### src/rtl/hazard_control_unit.sv
// Pipeline hazard controller: RAW stalls, taken-branch flushes and multi-cycle
// execute stalls, with saturating stall/flush performance counters.
module hazard_control_unit (
    input  logic        clk,
    input  logic        reset,
    input  logic [2:0]  rs1_addr_D,
    input  logic [2:0]  rs2_addr_D,
    input  logic        rs1_used_D,
    input  logic        rs2_used_D,
    input  logic [2:0]  reg_write_addr_E,
    input  logic        reg_write_E,
    input  logic [2:0]  reg_write_addr_W,
    input  logic        reg_write_W,
    input  logic        branch_taken_E,
    input  logic        mc_start_E,
    input  logic [3:0]  mc_latency_E,
    input  logic        clear_counters,
    output logic        stall_F,
    output logic        stall_D,
    output logic        flush_F,
    output logic        flush_D,
    output logic        pc_write_en,
    output logic        kill_E,
    output logic [15:0] stall_cycles,
    output logic [15:0] flush_events
);

    typedef enum logic [1:0] {
        S_IDLE = 2'd0,
        S_BUSY = 2'd1,
        S_DONE = 2'd2
    } state_t;

    state_t      r_state;
    state_t      w_state_nxt;
    logic [3:0]  r_cnt;
    logic [3:0]  w_cnt_nxt;
    logic [15:0] r_stall_cycles;
    logic [15:0] r_flush_events;

    logic        w_raw1;
    logic        w_raw2;
    logic        w_raw;
    logic        w_mc_go;
    logic        w_flush_evt;

    // r0 is a real register here, so no zero-address exclusion.
    assign w_raw1 = rs1_used_D &&
                    ((reg_write_E && (rs1_addr_D == reg_write_addr_E)) ||
                     (reg_write_W && (rs1_addr_D == reg_write_addr_W)));
    assign w_raw2 = rs2_used_D &&
                    ((reg_write_E && (rs2_addr_D == reg_write_addr_E)) ||
                     (reg_write_W && (rs2_addr_D == reg_write_addr_W)));
    assign w_raw   = w_raw1 || w_raw2;
    assign w_mc_go = mc_start_E && (mc_latency_E >= 4'd2);

    always_ff @(posedge clk or posedge reset) begin
        if (reset) begin
            r_state <= S_IDLE;
            r_cnt   <= 4'd0;
        end else begin
            r_state <= w_state_nxt;
            r_cnt   <= w_cnt_nxt;
        end
    end

    always_comb begin
        w_state_nxt = r_state;
        w_cnt_nxt   = r_cnt;
        stall_F     = 1'b0;
        stall_D     = 1'b0;
        flush_F     = 1'b0;
        flush_D     = 1'b0;
        kill_E      = 1'b0;
        pc_write_en = 1'b1;
        w_flush_evt = 1'b0;
        if (reset) begin
            pc_write_en = 1'b0;
        end else begin
            case (r_state)
                S_IDLE: begin
                    if (branch_taken_E) begin
                        flush_F     = 1'b1;
                        flush_D     = 1'b1;
                        w_flush_evt = 1'b1;
                    end else if (w_mc_go) begin
                        stall_F     = 1'b1;
                        stall_D     = 1'b1;
                        kill_E      = 1'b1;
                        pc_write_en = 1'b0;
                        w_cnt_nxt   = mc_latency_E - 4'd2;
                        w_state_nxt = (mc_latency_E == 4'd2) ? S_DONE : S_BUSY;
                    end else if (w_raw) begin
                        stall_F     = 1'b1;
                        flush_D     = 1'b1;
                        pc_write_en = 1'b0;
                    end
                end
                S_BUSY: begin
                    // Branch and RAW are deliberately ignored while the op drains.
                    stall_F     = 1'b1;
                    stall_D     = 1'b1;
                    kill_E      = 1'b1;
                    pc_write_en = 1'b0;
                    if (r_cnt != 4'd0)
                        w_cnt_nxt = r_cnt - 4'd1;
                    if (r_cnt <= 4'd1)
                        w_state_nxt = S_DONE;
                end
                S_DONE: begin
                    // Result is captured into E/W this cycle; a new mc_start is not accepted.
                    w_state_nxt = S_IDLE;
                    if (branch_taken_E) begin
                        flush_F     = 1'b1;
                        flush_D     = 1'b1;
                        w_flush_evt = 1'b1;
                    end else if (w_raw) begin
                        stall_F     = 1'b1;
                        flush_D     = 1'b1;
                        pc_write_en = 1'b0;
                    end
                end
                default: begin
                    w_state_nxt = S_IDLE;
                    w_cnt_nxt   = 4'd0;
                end
            endcase
        end
    end

    always_ff @(posedge clk or posedge reset) begin
        if (reset) begin
            r_stall_cycles <= 16'd0;
            r_flush_events <= 16'd0;
        end else if (clear_counters) begin
            r_stall_cycles <= 16'd0;
            r_flush_events <= 16'd0;
        end else begin
            if (!pc_write_en && (r_stall_cycles != 16'hFFFF))
                r_stall_cycles <= r_stall_cycles + 16'd1;
            if (w_flush_evt && (r_flush_events != 16'hFFFF))
                r_flush_events <= r_flush_events + 16'd1;
        end
    end

    assign stall_cycles = r_stall_cycles;
    assign flush_events = r_flush_events;

endmodule

### config.mk
export PLATFORM = ihp-sg13g2
export DESIGN_NAME = hazard_control_unit
export DESIGN_NICKNAME = d
export VERILOG_FILES = /design/src/rtl/hazard_control_unit.sv
export SDC_FILE = /design/constraint.sdc
export NUM_CORES = 1
export LEC_CHECK = 0
export BUFFER_PORTS_ARGS = -buffer_cell sg13g2_buf_2
export CAP_MARGIN = 10
export CORE_AREA = 24 24 146 149
export DETAILED_ROUTE_END_ITERATION = 8
export DIE_AREA = 0 0 170 173
export GPL_TIMING_DRIVEN = 0
export PLACE_DENSITY = 0.59
export SLEW_MARGIN = 20
export SYNTH_ARGS = -nofsm -noshare
export SYNTH_HDL_FRONTEND = slang
export SYNTH_SLANG_ARGS = --single-unit
### constraint.sdc
create_clock -name clk -period 1.9 [get_ports clk]
set_clock_uncertainty 0.2 [all_clocks]
set_input_delay 0 -clock clk [delete_from_list [all_inputs] [get_ports clk]]
set_output_delay 0 -clock clk [all_outputs]
set_load 0.05 [all_outputs]
### ihp-sg13g2_excerpts/config.mk
# Excerpt of ihp-sg13g2/config.mk
# The design's config.mk overrides what is set with ?=.
export DONT_USE_CELLS += \
sg13g2_lgcp_1 \
sg13g2_sighold \
sg13g2_slgcp_1 \
sg13g2_dfrbp_2
export MIN_ROUTING_LAYER    ?= Metal2
export MAX_ROUTING_LAYER    ?= Metal5
### ihp-sg13g2_excerpts/tech.lef
# Excerpt of ihp-sg13g2/lef/sg13g2_tech.lef
LAYER Metal1
  TYPE ROUTING ;
  DIRECTION HORIZONTAL ;
  PITCH 0.42 ;
  WIDTH 0.16 ;
END Metal1
LAYER Metal2
  TYPE ROUTING ;
  DIRECTION VERTICAL ;
  PITCH 0.48 ;
  WIDTH 0.20 ;
END Metal2
LAYER Metal3
  TYPE ROUTING ;
  DIRECTION HORIZONTAL ;
  PITCH 0.42 ;
  WIDTH 0.20 ;
END Metal3
LAYER Metal4
  TYPE ROUTING ;
  DIRECTION VERTICAL ;
  PITCH 0.48 ;
  WIDTH 0.20 ;
END Metal4
LAYER Metal5
  TYPE ROUTING ;
  DIRECTION HORIZONTAL ;
  PITCH 0.42 ;
  WIDTH 0.20 ;
END Metal5
# Excerpt of ihp-sg13g2/lef/sg13g2_stdcell.lef
SITE CoreSite
  CLASS CORE ;
  SIZE 0.48 BY 3.78 ;
END CoreSite
### ihp-sg13g2_excerpts/setRC.tcl
# Excerpt of ihp-sg13g2/setRC.tcl
# Resistance in kohm and capacitance in pF, per um of wire. Final timing uses extracted values instead.
set_layer_rc -layer Metal2 -resistance 2.53519E-03 -capacitance 1.69121E-04
set_layer_rc -layer Metal3 -resistance 1.54329E-03 -capacitance 1.82832E-04
set_layer_rc -layer Metal4 -resistance 6.31424E-04 -capacitance 1.66454E-04
set_layer_rc -layer Metal5 -resistance 6.84051E-04 -capacitance 8.57431E-05
set_wire_rc -signal -resistance 2.07259E-03 -capacitance 1.73072E-04
set_wire_rc -clock -resistance 2.48603E-03 -capacitance 1.44812E-04
### ihp-sg13g2_excerpts/cells.lib
/* An excerpt, not the whole library; the values are those that the flow read. Cells: for some kinds
   of gate, the type with the most instances after synthesis of the first run. It also covers part
   of the worst setup path after layout of the first run. Some of that path's arcs have their delay
   table, with only the index points near the path's slews and loads. The other tables are samples,
   cut to their first index points. Other cells, attributes and tables are omitted. */
/* ihp-sg13g2/lib/sg13g2_stdcell_typ_1p20V_25C.lib */
library (sg13g2_stdcell_typ_1p20V_25C) {
  delay_model : table_lookup;
  capacitive_load_unit (1,pf);
  leakage_power_unit : "1pW";
  time_unit : "1ns";
  voltage_unit : "1V";
  nom_temperature : 25;
  nom_voltage : 1.2;
  operating_conditions (sg13g2_stdcell_typ_1p20V_25C) {
    process : 1;
    temperature : 25;
    voltage : 1.2;
  }
  power_lut_template (POWER_7x7ds1) {
    variable_1 : input_transition_time;
    variable_2 : total_output_net_capacitance;
  }
  lu_table_template (TIMING_DELAY_7x7ds1) {
    variable_1 : input_net_transition;
    variable_2 : total_output_net_capacitance;
  }
  power_lut_template (passive_POWER_7x1ds1) {
    variable_1 : input_transition_time;
  }
  cell (sg13g2_a21oi_1) {
    area : 9.072;
    cell_leakage_power : 114.477;
    pin (Y) {
      direction : "output";
      function : "!((A1*A2)+B1)";
      max_capacitance : 0.3;
      timing () {
        related_pin : "A1";
        timing_sense : negative_unate;
        timing_type : combinational;
        cell_rise (TIMING_DELAY_7x7ds1) {
          index_1 ("0.0186, 0.0966");
          index_2 ("0.001, 0.0234");
          values ( \
            "0.0469102, 0.178703", \
            "0.0726478, 0.211162" \
          );
        }
      }
    }
    pin (A1) {
      direction : "input";
      capacitance : 0.00301392;
    }
    pin (A2) {
      direction : "input";
      capacitance : 0.00304949;
    }
    pin (B1) {
      direction : "input";
      capacitance : 0.00287829;
    }
  }
  cell (sg13g2_buf_1) {
    area : 7.2576;
    pin (X) {
      direction : "output";
      function : "A";
      max_capacitance : 0.3;
      timing () {
        related_pin : "A";
        timing_sense : positive_unate;
        timing_type : combinational;
        cell_rise (TIMING_DELAY_7x7ds1) {
          index_1 ("0.0186, 0.0966, 0.174, 0.3294");
          index_2 ("0.001, 0.0234, 0.039, 0.0648");
          values ( \
            "0.0497009, 0.115315, 0.158891, 0.230819", \
            "0.0829743, 0.149228, 0.192875, 0.26469", \
            "0.103788, 0.170779, 0.214343, 0.286279", \
            "0.132908, 0.202704, 0.246186, 0.317797" \
          );
        }
      }
    }
    pin (A) {
      direction : "input";
      capacitance : 0.00226339;
    }
  }
  cell (sg13g2_dfrbpq_1) {
    area : 48.9888;
    cell_leakage_power : 510.516;
    pin (Q) {
      direction : "output";
      function : "IQ";
      max_capacitance : 0.3;
    }
    pin (CLK) {
      direction : "input";
      capacitance : 0.00276968;
      internal_power () {
        rise_power (passive_POWER_7x1ds1) {
          index_1 ("0.0186, 0.0966");
          values ( \
            "0.0110468, 0.0106605" \
          );
        }
      }
    }
    pin (D) {
      direction : "input";
      capacitance : 0.00141962;
    }
    pin (RESET_B) {
      direction : "input";
      capacitance : 0.00508666;
    }
    ff (IQ,IQN) {
      clear : "RESET_B'";
      clocked_on : "CLK";
      next_state : "D";
    }
  }
  cell (sg13g2_inv_1) {
    area : 5.4432;
    pin (Y) {
      direction : "output";
      function : "!(A)";
      max_capacitance : 0.3;
      timing () {
        related_pin : "A";
        timing_sense : negative_unate;
        timing_type : combinational;
        cell_rise (TIMING_DELAY_7x7ds1) {
          index_1 ("0.0186, 0.0966, 0.174");
          index_2 ("0.0234, 0.039");
          values ( \
            "0.0848969, 0.128137", \
            "0.127379, 0.172342", \
            "0.16103, 0.211237" \
          );
        }
      }
    }
    pin (A) {
      direction : "input";
      capacitance : 0.00286745;
    }
  }
  cell (sg13g2_nand4_1) {
    area : 10.8864;
    pin (Y) {
      direction : "output";
      function : "!(A*B*C*D)";
      max_capacitance : 0.3;
      timing () {
        related_pin : "B";
        timing_sense : negative_unate;
        timing_type : combinational;
        cell_fall (TIMING_DELAY_7x7ds1) {
          index_1 ("0.174, 0.3294, 0.6408");
          index_2 ("0.001, 0.0234");
          values ( \
            "0.115536, 0.311595", \
            "0.142168, 0.366828", \
            "0.179651, 0.458491" \
          );
        }
      }
    }
    pin (A) {
      direction : "input";
      capacitance : 0.00287103;
    }
    pin (B) {
      direction : "input";
      capacitance : 0.00301034;
    }
    pin (C) {
      direction : "input";
      capacitance : 0.00302907;
    }
    pin (D) {
      direction : "input";
      capacitance : 0.00299934;
    }
  }
  cell (sg13g2_nor2_1) {
    area : 7.2576;
    cell_leakage_power : 82.9235;
    pin (Y) {
      direction : "output";
      function : "!(A+B)";
      max_capacitance : 0.3;
    }
    pin (A) {
      direction : "input";
      capacitance : 0.00304068;
    }
    pin (B) {
      direction : "input";
      capacitance : 0.00291906;
    }
  }
  cell (sg13g2_xnor2_1) {
    area : 14.5152;
    cell_leakage_power : 194.767;
    pin (Y) {
      direction : "output";
      function : "!(A^B)";
      max_capacitance : 0.3;
      internal_power () {
        related_pin : "B";
        rise_power (POWER_7x7ds1) {
          index_1 ("0.0186, 0.0966");
          index_2 ("0.001, 0.0234, 0.039");
          values ( \
            "0.00795466, 0.0079216, 0.00774113", \
            "0.00761747, 0.00777512, 0.00773681" \
          );
        }
      }
    }
    pin (A) {
      direction : "input";
      capacitance : 0.00562179;
    }
    pin (B) {
      direction : "input";
      capacitance : 0.00508831;
    }
  }
}
Cells and area after synthesis of the first run, for the excerpt's cell types

Instances and area:

| library cell                  | number | area (µm²) |
|---|---|---|
| dfrbpq_1                      | 38     | 1861.6 |
| nor2_1                        | 28     | 203.2 |
| xnor2_1                       | 24     | 348.4 |
| a21oi_1                       | 24     | 217.7 |
| inv_1                         | 20     | 108.9 |
| nand4_1                       | 10     | 108.9 |
| buf_1                         | 8      | 58.1 |
| types not in the excerpt (27) | 139    | 1473.3 |
| total                         | 291    | 4380.0 |

Worst setup path after layout of the first run, arc by arc

Extracted parasitics: loads include the wires, and delays are computed at the effective capacitance, not at the whole load.

Path type: input to register
Arrival at the input port: 0.0000 ns

Arc by arc:

| library cell  | pins    | transitions  | input wire delay (ns) | input transition (ns) | fanout | load (pF) | arc delay (ns) | output arrival (ns) |
|---|---|---|---|---|---|---|---|---|
| dlygate4sd3_1 | A -> X  | fall -> fall | 0.0000                | 0.0001                | 1      | 0.0051    | 0.3628         | 0.3629 |
| buf_2         | A -> X  | fall -> fall | 0.0000                | 0.0426                | 7      | 0.0305    | 0.1117         | 0.4746 |
| inv_1         | A -> Y  | fall -> rise | 0.0005                | 0.0589                | 3      | 0.0258    | 0.1133         | 0.5885 |
| buf_1         | A -> X  | rise -> rise | 0.0002                | 0.1129                | 4      | 0.0172    | 0.1354         | 0.7240 |
| buf_1         | A -> X  | rise -> rise | 0.0003                | 0.0792                | 8      | 0.0524    | 0.2220         | 0.9463 |
| nand4_1       | B -> Y  | rise -> fall | 0.0008                | 0.2177                | 1      | 0.0027    | 0.1385         | 1.0857 |
| dlygate4sd3_1 | A -> X  | fall -> fall | 0.0000                | 0.0920                | 1      | 0.0039    | 0.4097         | 1.4954 |
| a21oi_1       | A1 -> Y | fall -> rise | 0.0000                | 0.0394                | 1      | 0.0033    | 0.0673         | 1.5627 |
| a21o_1        | B1 -> X | rise -> rise | 0.0000                | 0.0682                | 1      | 0.0032    | 0.0812         | 1.6439 |

Arrival time: 1.6439 ns
Data required time: 1.8110 ns
Path slack: 0.1671 ns

==> results of run 1 <==
[stage by stage]
stage	power, mW	std cells	setup TNS (ps)
finish	2.10	394	0
global route	2.22	394	0
CTS	2.12	394	0
detailed placement	1.72	372	0
global placement	1.69	353	-22.6
floorplan	1.56	291	0
[path summary, 6_finish.rpt]
check,slack (ps),startpoint,end
min in group asynchronous,290,reset,stall_cycles[15]
setup / recovery,170,reset,r_cnt[3]
hold / removal,70,mc_start_E,r_cnt[3]
setup reg to reg,210,flush_events[0],flush_events[7]
hold reg to reg,100,stall_cycles[13],stall_cycles[13]
max in group asynchronous,600,reset,stall_cycles[10]
[cell type report]
cell class              instances  area [um2]  share of cell area (%)
plain buffers                  16         161                    2.99
clock buffers                   9         131                    2.42
clock inverters                 2        10.9                   0.202
inverters                      20         109                    2.02
multi-input cells             217        2250                    41.6
flip-flops and latches         38        1860                    34.5
repair buffers                 92         880                    16.3
[report_power, final]
part | switching, mW | internal (mW) | total [mW]
logic | 0.301 | 0.208 | 0.509
clock network | 0.192 | 0.177 | 0.370
registers | 0.0474 | 1.18 | 1.22
total | 0.540 | 1.56 | 2.10
[cells in the mapped netlist (3+ instances only)]
library cell,count,area (um2)
a21oi_2,3,43.5
nand3_1,11,99.8
or3_1,9,114
xnor2_1,24,348
buf_2,4,36.3
and2_1,4,36.3
buf_1,8,58.1
or2_1,3,27.2
nor3_1,14,127
nand2_1,17,123
o21ai_1,24,218
a21o_1,3,38.1
nand2b_1,6,54.4
a21oi_1,24,218
or3_2,3,43.5
nor4_1,10,109
nand3b_1,4,50.8
nor3_2,3,49.0
nor2_1,28,203
inv_1,20,109
and3_1,4,50.8
dfrbpq_1,38,1860
nand4_1,10,109
[critical path: cells and delay by family]
kind	cells	cell delay (ps)
AO/OA/AOI/OAI	2	150
AND/OR/NAND/NOR	1	140
buffers and inverters	6	1350
[timing repair]
action | 4_1_cts | 5_1_grt
hold endpoints to repair | 16 | 0
setup endpoints to repair | 0 | 0
hold buffers | 11 | 0
[flip-flops by register name, indices dropped and copies added (netlist names)]
signal and count:
flush_events 16, r_state 2, r_cnt 4, stall_cycles 16
[cells by family after synthesis]
kind of cell	synth area share [%]
compound gates	12.1
mux	0.829
flops	42.5
buf+inv	6.17
xor+xnor	8.62
simple gates	29.7
[layer usage]
layer   vias to the layer above  part of all wire, %  wire length (um)
Metal5                        -                    0                 0
Metal4                        0                 0.60                59
Metal3                       14                   47              4650
Metal2                     1047                   52              5100
Metal1                     1239                    -                 -
==> flow_metrics.env, run 1 <==
export IMPL_status="complete, no violations"
export IMPL_final_hold_viol_count=0
export IMPL_clk_latency_ps=230
export IMPL_holdPathStages=6
export IMPL_cts_max_level=3
export IMPL_worstPathMaxFanout=8
export IMPL_wl_per_cell_um=24.9
export IMPL_path_class="input pin to flop"
export IMPL_ir_worst_vdd_uv=3440
export IMPL_worstHoldPathType="input pin to flop"
export IMPL_die_x_um=170
export IMPL_relSlewSlack_pct=87.8
export IMPL_syn_instance_count=291
export IMPL_dr_pass1_iters=4
export IMPL_setup_slack_ps=167
export IMPL_antenna_found_initial=0
export IMPL_drv_slew=0
export IMPL_ios=63
export IMPL_antennaDiodeCount=0
export IMPL_drt_iter0_markers=90
export IMPL_die_area_um2=29400
export IMPL_syn_nets=316
export IMPL_rows=32
export IMPL_clk_pin_slew_ps=40
export IMPL_dp_slack_ps=227
export IMPL_top_usage_layer="Metal2"
export IMPL_end_kind="flop"
export IMPL_post_cts_setup_buffers=0
export IMPL_start_util_pct=29.7
export IMPL_cts_tree="built"
export IMPL_netlist_area_um2=4380
export IMPL_powerDensity_nw_per_um2=389
export IMPL_final_cell_mix="66 x buf_2, 38 x dfrbpq_1, 28 x nor2_1"
export IMPL_worst_pin_slew_ps=307
export IMPL_synth_seq_area_share_pct=42.5
export IMPL_cts_inserted_buffers=9
export IMPL_critPathMaxStageDelay_ps=410
export IMPL_period_share_pct=91.2
export IMPL_vias=2300
export IMPL_dpl_cell_area_um2=5080
export IMPL_fin_area_um2=5400
export IMPL_routed_wl_mm=9.80
export IMPL_die_y_um=173
export IMPL_grt_use_total_pct=4.59
export IMPL_first_global_vias=2422
export IMPL_gp_routability_congestion=0.544
export IMPL_finalSetupViolCount=0
export IMPL_yosys_warnings=1
export IMPL_critPathLaunchType="input pin"
export IMPL_final_antenna_net_count=0
export IMPL_hold_slack_ps=67.7
export IMPL_syn_area_per_cell_um2=15.1
export IMPL_clock_sinks=38
export IMPL_max_freq_ghz=0.577
export IMPL_portBuffers=62
export IMPL_mostFrequentLayoutCell="buf_2"
export IMPL_reg2reg_depth=9
export IMPL_grt_pass1_wl_mm=15.6
export IMPL_nets=419
export IMPL_via_per_inst=5.84
export IMPL_area_delta_synth_final_pct=23.3
export IMPL_fin_crit_ps=1730
export IMPL_crit_slowest_cell="dlygate4sd3_1"
export IMPL_crit_chain="dlygate4sd3_1, buf_2, inv_1, buf_1, buf_1, nand4_1, dlygate4sd3_1, a21oi_1, a21o_1"
export IMPL_p_leak_nw=604
export IMPL_drv_cap=0
export IMPL_drive_gt1_share_pct=23.1
export IMPL_cts_root_buf="buf_4"
export IMPL_cts_buffer_depth=2
export IMPL_core_area_um2=14700
export IMPL_grtUsagemetal3_pct=7.73
export IMPL_drv_fanout=0
export IMPL_rsz0062_at_grt="false"
export IMPL_ys_types=34
export IMPL_required_ps=1810
export IMPL_ys_flop_type="dfrbpq_1"
export IMPL_ctsResizeCount=0
export IMPL_ys_seq_elements=38
export IMPL_grt_overflow=0
export IMPL_grt_util_metal4_pct=0
export IMPL_grt_max_degree=9
export IMPL_post_route_util_pct=36.6
export IMPL_cp_data_arrival_time_ps=1640
export IMPL_tap_cells=0
export IMPL_grtUsagemetal2_pct=10.9
export IMPL_fillers=966
export IMPL_place_hpwl_mm=7.72
export IMPL_drc=0
(Power assumes the default switching activity.)
==> run 2, diff against run 1 <==
--- a/config.mk
+++ b/config.mk
@@ -11,7 +11,6 @@
 export DETAILED_ROUTE_END_ITERATION = 8
 export DIE_AREA = 0 0 170 173
 export GPL_TIMING_DRIVEN = 0
-export PLACE_DENSITY = 0.59
 export SLEW_MARGIN = 20
 export SYNTH_ARGS = -nofsm -noshare
 export SYNTH_HDL_FRONTEND = slang
==> run 2 against run 1 <==
Compared with the run above: count of clock-buffer cells in the layout did not move; largest power group unchanged; non-clock buffer count down 1; sequential power barely moved; global-route usage about the same; highest routed layer unchanged; critical path depth unchanged; register-to-register slack is essentially flat.
==> flow_metrics.env, run 2 (synthesized netlist as in run 1, its figures left out) <==
export IMPL_status="complete, no violations"
export IMPL_cts_tree="built"
export IMPL_routed_wl_mm=9.78
export IMPL_clock_sinks=38
export IMPL_max_freq_ghz=0.568
export IMPL_antenna_found_initial=0
export IMPL_core_area_um2=14700
export IMPL_clk_latency_ps=230
export IMPL_clk_pin_slew_ps=40
export IMPL_dr_pass1_iters=4
export IMPL_wl_metal2_mm=5.06
export IMPL_grt_use_total_pct=4.62
export IMPL_drv_cap=0
export IMPL_rows=32
export IMPL_drc=0
export IMPL_mostFrequentLayoutCell="buf_2"
export IMPL_final_antenna_net_count=0
export IMPL_route_metal4_wl_um=146
export IMPL_die_y_um=173
export IMPL_die_area_um2=29400
export IMPL_via_per_inst=5.96
export IMPL_final_hold_viol_count=0
export IMPL_grt_pass1_wl_mm=15.8
export IMPL_worstHoldPathType="input pin to flop"
export IMPL_ctsResizeCount=0
export IMPL_finalSetupViolCount=0
export IMPL_required_ps=1820
export IMPL_ios=63
export IMPL_dp_slack_ps=247
export IMPL_drive_gt1_share_pct=23.2
export IMPL_end_kind="flop"
export IMPL_area_delta_synth_final_pct=23.2
export IMPL_start_util_pct=29.7
export IMPL_place_hpwl_mm=7.69
export IMPL_grt_overflow=0
export IMPL_cp_data_arrival_time_ps=1680
export IMPL_topRoutingLayerUsed="Metal4"
export IMPL_relSlewSlack_pct=88.6
export IMPL_critPathLaunchType="input pin"
export IMPL_drv_fanout=0
export IMPL_path_class="input pin to flop"
export IMPL_p_leak_nw=604
export IMPL_metal3_length_mm=4.58
export IMPL_worstPathMaxFanout=8
export IMPL_vias=2343
export IMPL_die_x_um=170
export IMPL_tap_cells=0
export IMPL_drv_slew=0
export IMPL_cts_max_level=3
export IMPL_nets=418
export IMPL_portBuffers=62
export IMPL_cts_inserted_buffers=9
export IMPL_setup_slack_ps=139
export IMPL_first_global_vias=2464
export IMPL_powerDensity_nw_per_um2=389
export IMPL_ir_worst_vdd_uv=4010
export IMPL_final_cell_mix="66 x buf_2, 38 x dfrbpq_1, 28 x nor2_1"
export IMPL_cts_buffer_depth=2
export IMPL_rsz0062_at_grt="false"
export IMPL_fin_crit_ps=1760
export IMPL_drt_iter0_markers=135
export IMPL_antennaDiodeCount=0
export IMPL_period_share_pct=92.7
export IMPL_gp_routability_congestion=0.556
export IMPL_worst_pin_slew_ps=285
export IMPL_grt_max_degree=9
export IMPL_wl_per_cell_um=24.9
export IMPL_finalSetupTns_ps=0
export IMPL_cts_root_buf="buf_4"
## run 2: cell count changes in the layout (fill, tap and decap cells not counted), sizes merged
cell | before | now
buf | 105 | 104
## run 2: worst max-delay path: stages
cell and delay [ps]:
dlygate4sd3_1 360, buf_2 110, inv_1 90, buf_1 160, buf_1 220, nand4_1 160
dlygate4sd3_1 430, a21oi_1 70, a21o_1 80
## run 2: path summary, 6_finish.rpt
| check | start | cells after the start | endpoint | slack, ps |
|---|---|---|---|---|
| max reg2reg | r_state[1] | 9 | stall_cycles[10] | 220 |
| min in group asynchronous | reset | 3 | stall_cycles[14] | 260 |
| max in group asynchronous | reset | 6 | flush_events[4] | 510 |
| min reg2reg | stall_cycles[13] | 2 | stall_cycles[13] | 110 |
| max | reset | 9 | r_cnt[3] | 140 |
| min | mc_start_E | 6 | r_cnt[3] | 70 |
## run 2: timing repair
item / CTS / global route
hold endpoints to repair: 16 / 0
setup buffers: 0 / 0
hold buffers: 11 / 0
setup endpoints to repair: 0 / 0
## run 2: area by class of cell
cell class	instances	area, um2
clock inverter	2	10.9
sequential	38	1860
timing repair buffer	91	873
fill	972	9350
buffer	16	161
clock buffer	9	131
inverter	20	109
multi-input combinational	217	2250
## run 2: through the flow
stage | area, um2 | total power, mW | hold slack (ps) | util, % | cells
floorplan | 4380 | 1.56 | -85.5 | - | 291
global placement | 4940 | 1.69 | 30.1 | 33.5 | 353
detailed placement | 5070 | 1.72 | 52.4 | 34.4 | 371
CTS | 5390 | 2.11 | 47.1 | 36.6 | 393
global route | 5390 | 2.21 | 76.9 | 36.6 | 393
finish | 5390 | 2.10 | 66.6 | 36.6 | 393
## run 2: where the power goes
group | switching [mW] | total, mW | internal (mW)
Combinational | 0.299 | 0.507 | 0.208
Sequential | 0.0484 | 1.23 | 1.18
Clock | 0.189 | 0.367 | 0.177
Total | 0.537 | 2.10 | 1.56
## run 2: metal layers
layer,vias up,global-route usage [%]
Metal1,1238,-
Metal2,1070,11.4
Metal3,35,7.48
Metal4,0,0
Metal5,-,0
==> run 3, diff against run 2 <==
--- a/config.mk
+++ b/config.mk
@@ -5,11 +5,12 @@
 export SDC_FILE = /design/constraint.sdc
 export NUM_CORES = 1
 export LEC_CHECK = 0
+export ABC_AREA = 1
 export BUFFER_PORTS_ARGS = -buffer_cell sg13g2_buf_2
 export CAP_MARGIN = 10
-export CORE_AREA = 24 24 146 149
+export CORE_AREA = 24 24 137 140
 export DETAILED_ROUTE_END_ITERATION = 8
-export DIE_AREA = 0 0 170 173
+export DIE_AREA = 0 0 161 164
 export GPL_TIMING_DRIVEN = 0
 export SLEW_MARGIN = 20
 export SYNTH_ARGS = -nofsm -noshare
==> run 3 against run 2 <==
Compared with the run above: the run now ends with negative hold slack unresolved; synthesized cell count up 13%; area after synthesis about the same; hold slack worse by 75 ps; utilization up 11 points; worst setup slack worse by 88 ps; first-iteration DRC count up 77%; design area up 13%; critical path depth up 6; combinational power up 49%; fmax down 4.8%; largest power group unchanged.
==> flow_metrics.env, run 3 <==
export IMPL_start_util_pct=34.2
export IMPL_area_delta_synth_final_pct=39.3
export IMPL_rsz0062_at_grt="true"
export IMPL_fin_area_um2=6100
export IMPL_drt_iter0_markers=239
export IMPL_relSlewSlack_pct=90.4
export IMPL_grt_overflow=0
export IMPL_ys_flop_type="dfrbpq_1"
export IMPL_critPathMaxStageDelay_ps=200
export IMPL_crit_slowest_cell="dfrbpq_2"
export IMPL_cts_max_level=3
export IMPL_required_ps=1810
export IMPL_period_share_pct=97.3
export IMPL_synthMostInstantiatedCell="nand2_1"
export IMPL_netlist_area_um2=4380
export IMPL_antennaDiodeCount=0
export IMPL_synthTopCellsByArea="dfrbpq_1 43%, nand2_1 12%, nand3_1 6.8%"
export IMPL_syn_nets=354
export IMPL_grt_max_degree=9
export IMPL_cts_root_buf="buf_4"
export IMPL_fin_cells=485
export IMPL_rows=30
export IMPL_fin_crit_ps=1850
export IMPL_hold_slack_ps=-8.64
export IMPL_worst_pin_slew_ps=240
export IMPL_final_cell_mix="71 x buf_2, 61 x nand2_1, 55 x buf_1"
export IMPL_dpl_cell_area_um2=5070
export IMPL_yosys_area_top_type="dfrbpq_1"
export IMPL_die_x_um=161
export IMPL_powerDensity_nw_per_um2=398
export IMPL_routed_wl_mm=11.3
export IMPL_syn_area_per_cell_um2=13.3
export IMPL_p_int_mw=1.75
export IMPL_power_frac_comb_pct=31.1
export IMPL_finalSetupViolCount=0
export IMPL_drc=0
export IMPL_drv_cap=0
export IMPL_die_y_um=164
export IMPL_critPathLaunchType="flop"
export IMPL_via_per_inst=5.45
export IMPL_clk_latency_ps=230
export IMPL_worstPathMaxFanout=8
export IMPL_clock_sinks=38
export IMPL_status="finished, violations left"
export IMPL_final_antenna_net_count=0
export IMPL_clk_pin_slew_ps=40
export IMPL_yosys_warnings=1
export IMPL_vias=2641
export IMPL_portBuffers=62
export IMPL_drv_fanout=0
export IMPL_drive_gt1_share_pct=26.4
export IMPL_cts_tree="built"
export IMPL_antenna_found_initial=0
export IMPL_die_area_um2=26400
export IMPL_worst_path_most_repeated_cell="nor3_2"
export IMPL_gp_routability_congestion=0.559
export IMPL_worstHoldPathType="input pin to flop"
export IMPL_end_kind="flop"
export IMPL_ys_types=26
export IMPL_clkPwrFrac_pct=16.9
export IMPL_drv_slew=0
export IMPL_post_route_util_pct=47.7
export IMPL_mostFrequentLayoutCell="buf_2"
export IMPL_crit_chain="nand2_2, nor3_2, nand4_1, buf_2, nor3_2, nand4_1, buf_2, nor3_2, nand3_1, buf_4, nand2_2, buf_8, buf_16, nand3_1, nand2_1"
export IMPL_ios=63
export IMPL_grt_pass1_wl_mm=17.5
export IMPL_violations="negative hold slack"
export IMPL_wl_per_cell_um=23.2
export IMPL_ys_seq_elements=38
export IMPL_tap_cells=0
export IMPL_first_global_vias=2671
export IMPL_cts_buffer_depth=2
export IMPL_cp_data_arrival_time_ps=1760
export IMPL_grt_use_total_pct=5.91
export IMPL_cts_inserted_buffers=9
export IMPL_place_hpwl_mm=8.15
export IMPL_final_hold_viol_count=1
export IMPL_max_freq_ghz=0.541
export IMPL_dp_cells=406
export IMPL_dr_pass1_iters=4
export IMPL_path_delay_family="simple AND/OR/NAND/NOR gates"
export IMPL_critPathBufInv=5
export IMPL_synth_seq_area_share_pct=42.5
export IMPL_total_power_mw=2.43
export IMPL_core_area_um2=12800
export IMPL_p_sw_share_pct=27.9
export IMPL_nets=505
export IMPL_path_class="flop to flop"
export IMPL_fillers=801
export IMPL_ir_worst_vdd_uv=5730
export IMPL_sequentialPowerShare_pct=52.0
export IMPL_netSwitchingPower_mw=0.677
export IMPL_syn_instance_count=329
export IMPL_p_leak_nw=445
export IMPL_yosysTopAreaCellShare_pct=42.5
export IMPL_synth_top_cells_by_count="71 x nand2_1, 39 x inv_1, 38 x dfrbpq_1"
==> run 3: repair_timing <==
action / 4_1_cts / 5_1_grt
hold buffers: 20 / 0
gates resized for setup: 11 / 29
setup buffers: 26 / 21
hold endpoints to repair: 22 / 0
gates cloned: 0 / 0
endpoints found under the setup margin: 31 / 34
pin swaps: 14 / 17
==> run 3: cells by family (layout without fill, tap and decap cells) <==
group | after synthesis | after routing | synth area share [%]
AND/OR/NAND/NOR | 193 | 193 | 37.6
buffers and inverters | 48 | 204 | 6.97
flip-flops | 38 | 38 | 42.5
AO/OA/AOI/OAI | 31 | 31 | 6.59
XOR/XNOR | 19 | 19 | 6.30
==> run 3: cell type report <==
class                      instances  area, um2  area share (%)
clock inverter                     2       10.9           0.179
inverter                          40        227            3.72
multi-input combinational        243       2300            37.6
buffer                             8       87.1            1.43
timing repair buffer             140       1440            23.5
clock buffer                      14        167            2.74
sequential                        38       1880            30.8
==> run 3: power by group through the flow <==
stage,Clock [mW],Combinational [mW],Sequential [mW]
4_1_cts,0.425,0.694,1.26
2_1_floorplan,0,0.365,1.31
5_1_grt,0.465,0.831,1.27
3_3_place_gp,0,0.552,1.28
3_5_place_dp,0,0.571,1.28
6_report,0.410,0.756,1.26
==> run 3: final timing paths <==
kind / end / slack [ps] / start / cells past startpoint
max in group asynchronous: flush_events[13] / 760 / reset / 5
min reg2reg: stall_cycles[6] / 110 / stall_cycles[6] / 2
min in group asynchronous: flush_events[8] / 440 / reset / 4
max: flush_events[10] / 50 / flush_events[1] / 15
max reg2reg: flush_events[10] / 50 / flush_events[1] / 15
min: flush_events[5] / -9 / branch_taken_E / 6
==> run 3: worst min-delay path, cell delays in order <==
cell     delay [ps]
buf_2            60
inv_1            40
nor3_1           50
buf_2           130
nand3_1          60
a21oi_1          50
==> run 3: metal layers <==
metal	global-route usage, %	share of wire (%)	vias to the layer above	wire length (um)
Metal3	9.33	44	73	4990
Metal2	15.0	52	1157	5900
Metal4	0.0175	3.1	0	354
Metal5	0	0	-	0
Metal1	-	-	1411	-
==> run 3: metrics by stage <==
step           worst slack (ps)  setup TNS [ps]
6_report                   51.6               0
5_1_grt                   -56.3            -713
4_1_cts                   -8.66           -29.5
3_5_place_dp               -599          -11250
3_3_place_gp               -258           -5540
2_1_floorplan             -77.8            -825
